==> config.mk <==
export PLATFORM = asap7
export DESIGN_NAME = fetch_unit
export DESIGN_NICKNAME = d
export VERILOG_FILES = /design/src/rtl/fetch_unit.sv
export SDC_FILE = /design/constraint.sdc
export NUM_CORES = 1
export LEC_CHECK = 0
export ABC_AREA = 1
export BUFFER_PORTS_ARGS = -buffer_cell BUFx2_ASAP7_75t_R
export CORE_MARGIN = 1
export CORE_UTILIZATION = 35
export CORNER = BC
export DETAILED_ROUTE_END_ITERATION = 10
export GPL_TIMING_DRIVEN = 0
export SLEW_MARGIN = 20
export SYNTH_ARGS = -nofsm -noshare
export SYNTH_HDL_FRONTEND = slang
export SYNTH_SLANG_ARGS = --single-unit
==> constraint.sdc <==
# times in ps, capacitances in fF
create_clock -name clk -period 480 [get_ports clk]
set_input_delay 24 -clock clk [delete_from_list [all_inputs] [get_ports clk]]
set_output_delay 24 -clock clk [all_outputs]
set_load 1 [all_outputs]
==> src/rtl/fetch_unit.sv <==
// fetch_unit: instruction fetch stage feeding the main control decoder.
// Owns the PC, issues one outstanding imem request at a time, holds the
// fetched word for the decoder and squashes stale fetches on redirect.
// Optional build macro: FETCH_MISALIGN_EN (adds fetch_misaligned output and
// halts fetch on a misaligned redirect target).
module fetch_unit #(
  parameter logic [31:0] RESET_PC = 32'h0000_0000,
  parameter int unsigned XLEN     = 32
) (
  input  logic            clk,
  input  logic            rst_n,
  output logic            imem_req_valid,
  output logic [XLEN-1:0] imem_req_addr,
  input  logic            imem_req_ready,
  input  logic            imem_rsp_valid,
  input  logic [XLEN-1:0] imem_rsp_data,
  input  logic            branch_taken,
  input  logic [XLEN-1:0] branch_target,
  input  logic            stall,
  output logic            inst_valid,
  output logic [XLEN-1:0] inst,
  output logic [XLEN-1:0] inst_pc,
  output logic [6:0]      opcode,
`ifdef FETCH_MISALIGN_EN
  output logic            fetch_misaligned,
`endif
  output logic [XLEN-1:0] pc_plus4
);

  typedef enum logic [1:0] {
    S_REQ  = 2'd0,
    S_WAIT = 2'd1,
    S_FULL = 2'd2,
    S_HALT = 2'd3
  } state_e;

  state_e          state_q, state_d;
  logic [XLEN-1:0] pc_q, pc_d;
  logic [XLEN-1:0] req_addr_q, req_addr_d;
  logic            kill_q, kill_d;
  logic [XLEN-1:0] inst_q, inst_d;
  logic [XLEN-1:0] inst_pc_q, inst_pc_d;
  logic            mis_q, mis_d;
  logic [XLEN-1:0] tgt;

`ifdef FETCH_MISALIGN_EN
  // Misaligned targets halt fetch, so the raw target is used as-is.
  assign tgt = branch_target;
`else
  assign tgt = {branch_target[XLEN-1:2], 2'b00};
`endif

  // State and datapath registers.
  always_ff @(posedge clk or negedge rst_n) begin
    if (!rst_n) begin
      state_q    <= S_REQ;
      pc_q       <= RESET_PC;
      req_addr_q <= RESET_PC;
      kill_q     <= 1'b0;
      inst_q     <= '0;
      inst_pc_q  <= '0;
      mis_q      <= 1'b0;
    end else begin
      state_q    <= state_d;
      pc_q       <= pc_d;
      req_addr_q <= req_addr_d;
      kill_q     <= kill_d;
      inst_q     <= inst_d;
      inst_pc_q  <= inst_pc_d;
      mis_q      <= mis_d;
    end
  end

  // Next-state, PC update and redirect/squash handling.
  always_comb begin
    state_d    = state_q;
    pc_d       = pc_q;
    req_addr_d = req_addr_q;
    kill_d     = kill_q;
    inst_d     = inst_q;
    inst_pc_d  = inst_pc_q;
    mis_d      = mis_q;
    unique case (state_q)
      S_REQ: begin
        // Address stays on the bus until accepted; a redirect only retargets pc
        // and marks the in-flight fetch for squashing.
        if (imem_req_ready) state_d = S_WAIT;
        if (branch_taken) begin
          pc_d   = tgt;
          kill_d = 1'b1;
        end
      end
      S_WAIT: begin
        if (imem_rsp_valid) begin
          if (kill_q || branch_taken) begin
            kill_d     = 1'b0;
            state_d    = S_REQ;
            pc_d       = branch_taken ? tgt : pc_q;
            req_addr_d = branch_taken ? tgt : pc_q;
          end else begin
            inst_d     = imem_rsp_data;
            inst_pc_d  = pc_q;
            pc_d       = pc_q + 32'd4;
            state_d    = S_FULL;
          end
        end else if (branch_taken) begin
          kill_d = 1'b1;
          pc_d   = tgt;
        end
      end
      S_FULL: begin
        if (branch_taken) begin
          pc_d       = tgt;
          req_addr_d = tgt;
          state_d    = S_REQ;
        end else if (!stall) begin
          req_addr_d = pc_q;
          state_d    = S_REQ;
        end
      end
      default: state_d = S_HALT;
    endcase
`ifdef FETCH_MISALIGN_EN
    if (branch_taken && (branch_target[1:0] != 2'b00)) begin
      mis_d   = 1'b1;
      state_d = S_HALT;
    end
`endif
  end

  assign imem_req_valid = rst_n && (state_q == S_REQ);
  assign imem_req_addr  = req_addr_q;
  assign inst_valid     = (state_q == S_FULL);
  assign inst           = inst_q;
  assign inst_pc        = inst_pc_q;
  assign opcode         = inst_q[6:0];
  assign pc_plus4       = inst_pc_q + 32'd4;
`ifdef FETCH_MISALIGN_EN
  assign fetch_misaligned = mis_q;
`else
  logic unused_mis;
  assign unused_mis = mis_q;
`endif

endmodule
==> impl_results.md <==
- Cts bufs inserted: 17
- Pre-antenna DRT Iters: 4
- Synth Cell Area: 117 um^2
- Post-layout minimum cycle time: 320 ps
- Setup TNS: 0 ps
- Core area: 329 um^2
- Area growth from synthesis to layout: 31.2%
- Number of DRC markers in iteration 0: 155
- Fillers: 1781
- Pin count of the biggest net entering global routing: 48
- Crit Path Max Fanout: 6
- Reg-to-reg startpoint: state_q[0]$_DFFE_PN0P_
- Post-layout util: 0.465
- Synth warn: 1
- CTS Root Cell: BUFx4
- CP Data Arrival Time: 296 ps
- RSZ-0062 raised after global routing: no
- Sequential area share after synthesis: 0.425
- Antenna-violating nets left: 0
- Mean Syn Cell Area: 0.130 um^2
- Highest clock rate: 3130 MHz
- Most common library cells after synthesis: 141 x AO21x1, 133 x INVx1, 131 x DFFASRHQNx1, 116 x NOR2x1, 81 x AND3x1
- CTS sink count: 131
- Post-route DRC: 0
- Slew Viols, Final: 0
- Clock Tree Buf Depth: 2
- Vias in the first global route: 8880
- Worst setup path start: inst_pc[2]$_DFFE_PN0P_
- Global-route wire length before repair: 4900 um
- Crit. End Element: output port
- Power, Total: 2.50 mW
- CTS clk-pin slew, worst paths: 13 ps
- Crit Path Class: flip-flop to output port
- Synth top area share: 0.425
- Clock skew: 5.46 ps
- Placed inst area: 142 um^2
- Final setup fails: 0
- Max IR drop VDD: 3.42 mV
- H-tree depth: 4
- Routed len/inst: 2.19 um
- Post-route worst setup slack: 160 ps
- Post-synth cell types: 35
- GRT Resource Usage Total: 0.0960
- Row count: 67
- Worst Path Required: 456 ps
- Post-route design area: 153 um^2
- Status: completed
- Dominant synthesized flop cell: DFFASRHQNx1
- Ratio of cells with drive above 1 in the final layout: 0.362
- Die Span Y: 20.3 um
- Reg-to-reg setup timing slack: 254 ps
- Clock Latency Late Sink: 64 ps
- Most numerous cell in the Yosys netlist: AO21x1
- Chip Width: 20.3 um
- Mapped Cells: 896
- Wirelength, routed: 3250 um
- Initial core utilization: 0.355
- LEAKAGE: 75.4 nW
- DP HPWL: 2460 um
- Vias per inst: 6.48
- Num ports: 207
- Max-cap violations: 0
- Slew headroom: 0.450
- Fin. Hold Viols: 0
- CTS tree: built
- Port-buffer cells: 204
- Fin crit share: 0.666
- Die ar.: 411 um^2
- GRT overflow: 0
- Pwr Density: 16300 nW/um^2
- GP Congestion: 0.560
- Seq cells post-synth: 131
- N_diodes: 0
- Dominant cell type by area after synthesis: DFFASRHQNx1
- Fin nets: 1409
- Synth area leaders: DFFASRHQNx1 43%, AO21x1 11%, NOR2x1 8.7%
- Vias: 9625
- Post-CTS Setup Repair Bufs: 0
- Ys async rst share: 1.00
- Tightest Pin Transition: 176 ps
- Dpl ws: 224 ps
- Startpoint class of the critical path: flip-flop
- # resized after CTS: 0
- Min-Delay Path Class: input pin to async pin
## worst max-delay path, stage by stage, from the launching register on
cell and delay (ps):
DFFASRHQNx1 55, NOR2x2 19, NAND2x2 19, NOR2x2 19
NAND3x2 28, NOR2x2 17, NAND2x2 15, NOR2x1 14
XOR2x2 26, BUFx2 13
## power by group
part / internal, mW / total [mW] / leakage, nW / switching, mW
registers: 0.668 / 0.797 / 14.9 / 0.129
clock network: 0.238 / 0.424 / 4.37 / 0.185
logic: 0.600 / 1.28 / 56.1 / 0.681
## timing repair
| action | in CTS | in global routing |
|---|---|---|
| hold buffers | 88 | 0 |
| hold endpoints to repair | 100 | 0 |
| endpoints found under the setup margin | 0 | 0 |
## path summary, 6_finish.rpt
check,end,cells past startpoint
worst min register to register,imem_req_addr[1]$_DFFE_PN0P_,1
min in group clk,imem_req_addr[30]$_DFFE_PN0P_,4
worst min-delay path,inst[18]$_DFFE_PN0P_,4
worst max-delay path,pc_plus4[31],9
worst max register to register,pc_q[28]$_DFFE_PN0P_,8
max in group asynchronous,imem_req_addr[25]$_DFFE_PN0P_,4
## area by class of cell
type | instances | area, um^2 | share of cell area
clock buffers | 20 | 3.89 | 0.0254
plain buffers | 66 | 5.19 | 0.0339
flip-flops and latches | 131 | 49.7 | 0.324
clock inverters | 11 | 0.948 | 0.00619
multi-input cells | 560 | 55.8 | 0.364
well taps | 134 | 3.91 | 0.0255
tie cells | 131 | 5.73 | 0.0374
inverters | 138 | 6.12 | 0.0400
repair buffers | 294 | 22.0 | 0.143
## registers in the layout (all words and copies together) (netlist names)
register,flops
imem_req_addr,32
kill_q,1
inst_pc,32
pc_q,32
state_q,2
inst,32
## cells by family after synthesis
| family | synth area share |
|---|---|
| simple gates | 0.249 |
| xor+xnor | 0.0275 |
| other cells | 0.000375 |
| flops | 0.425 |
| compound gates | 0.201 |
| buf+inv | 0.0969 |
## routing by layer
metal	track usage	up-vias	wire, um
M1	-	3614	-
M2	0.228	5298	1290
M3	0.187	612	1510
M4	0.0316	101	351
M5	0.0228	0	99
M6	0	0	0
M7	0	-	0
## stage by stage
step                hold slack, ps  cells
floorplan                     7.10   1026
global placement              38.0   1364
detailed placement            38.3   1366
CTS                         0.0640   1485
global route                 0.103   1485
finish                       0.917   1485
## cells in the final DEF, fill, tap and decap left out, types with 2 or more instances in the layout
master	instances
AND2x2	30
AND3x1	81
AND4x1	2
AO21x1	141
AO22x1	2
AOI21x1	36
AOI22x1	19
BUFx10	16
BUFx16f	2
BUFx2	345
BUFx3	8
BUFx4	2
BUFx6f	3
BUFx8	3
DFFASRHQNx1	131
INVx1	133
INVx2	4
INVx3	5
INVx4	4
INVx5	3
NAND2x1	38
NAND2x2	8
NAND3x1	8
NOR2x1	116
NOR2x2	10
NOR3x1	2
OA21x2	19
OAI21x1	12
OAI22x1	2
OR2x2	2
OR3x1	4
OR4x1	2
TIEHIx1	131
XOR2x2	20
Power figures use the tool's default switching activity.
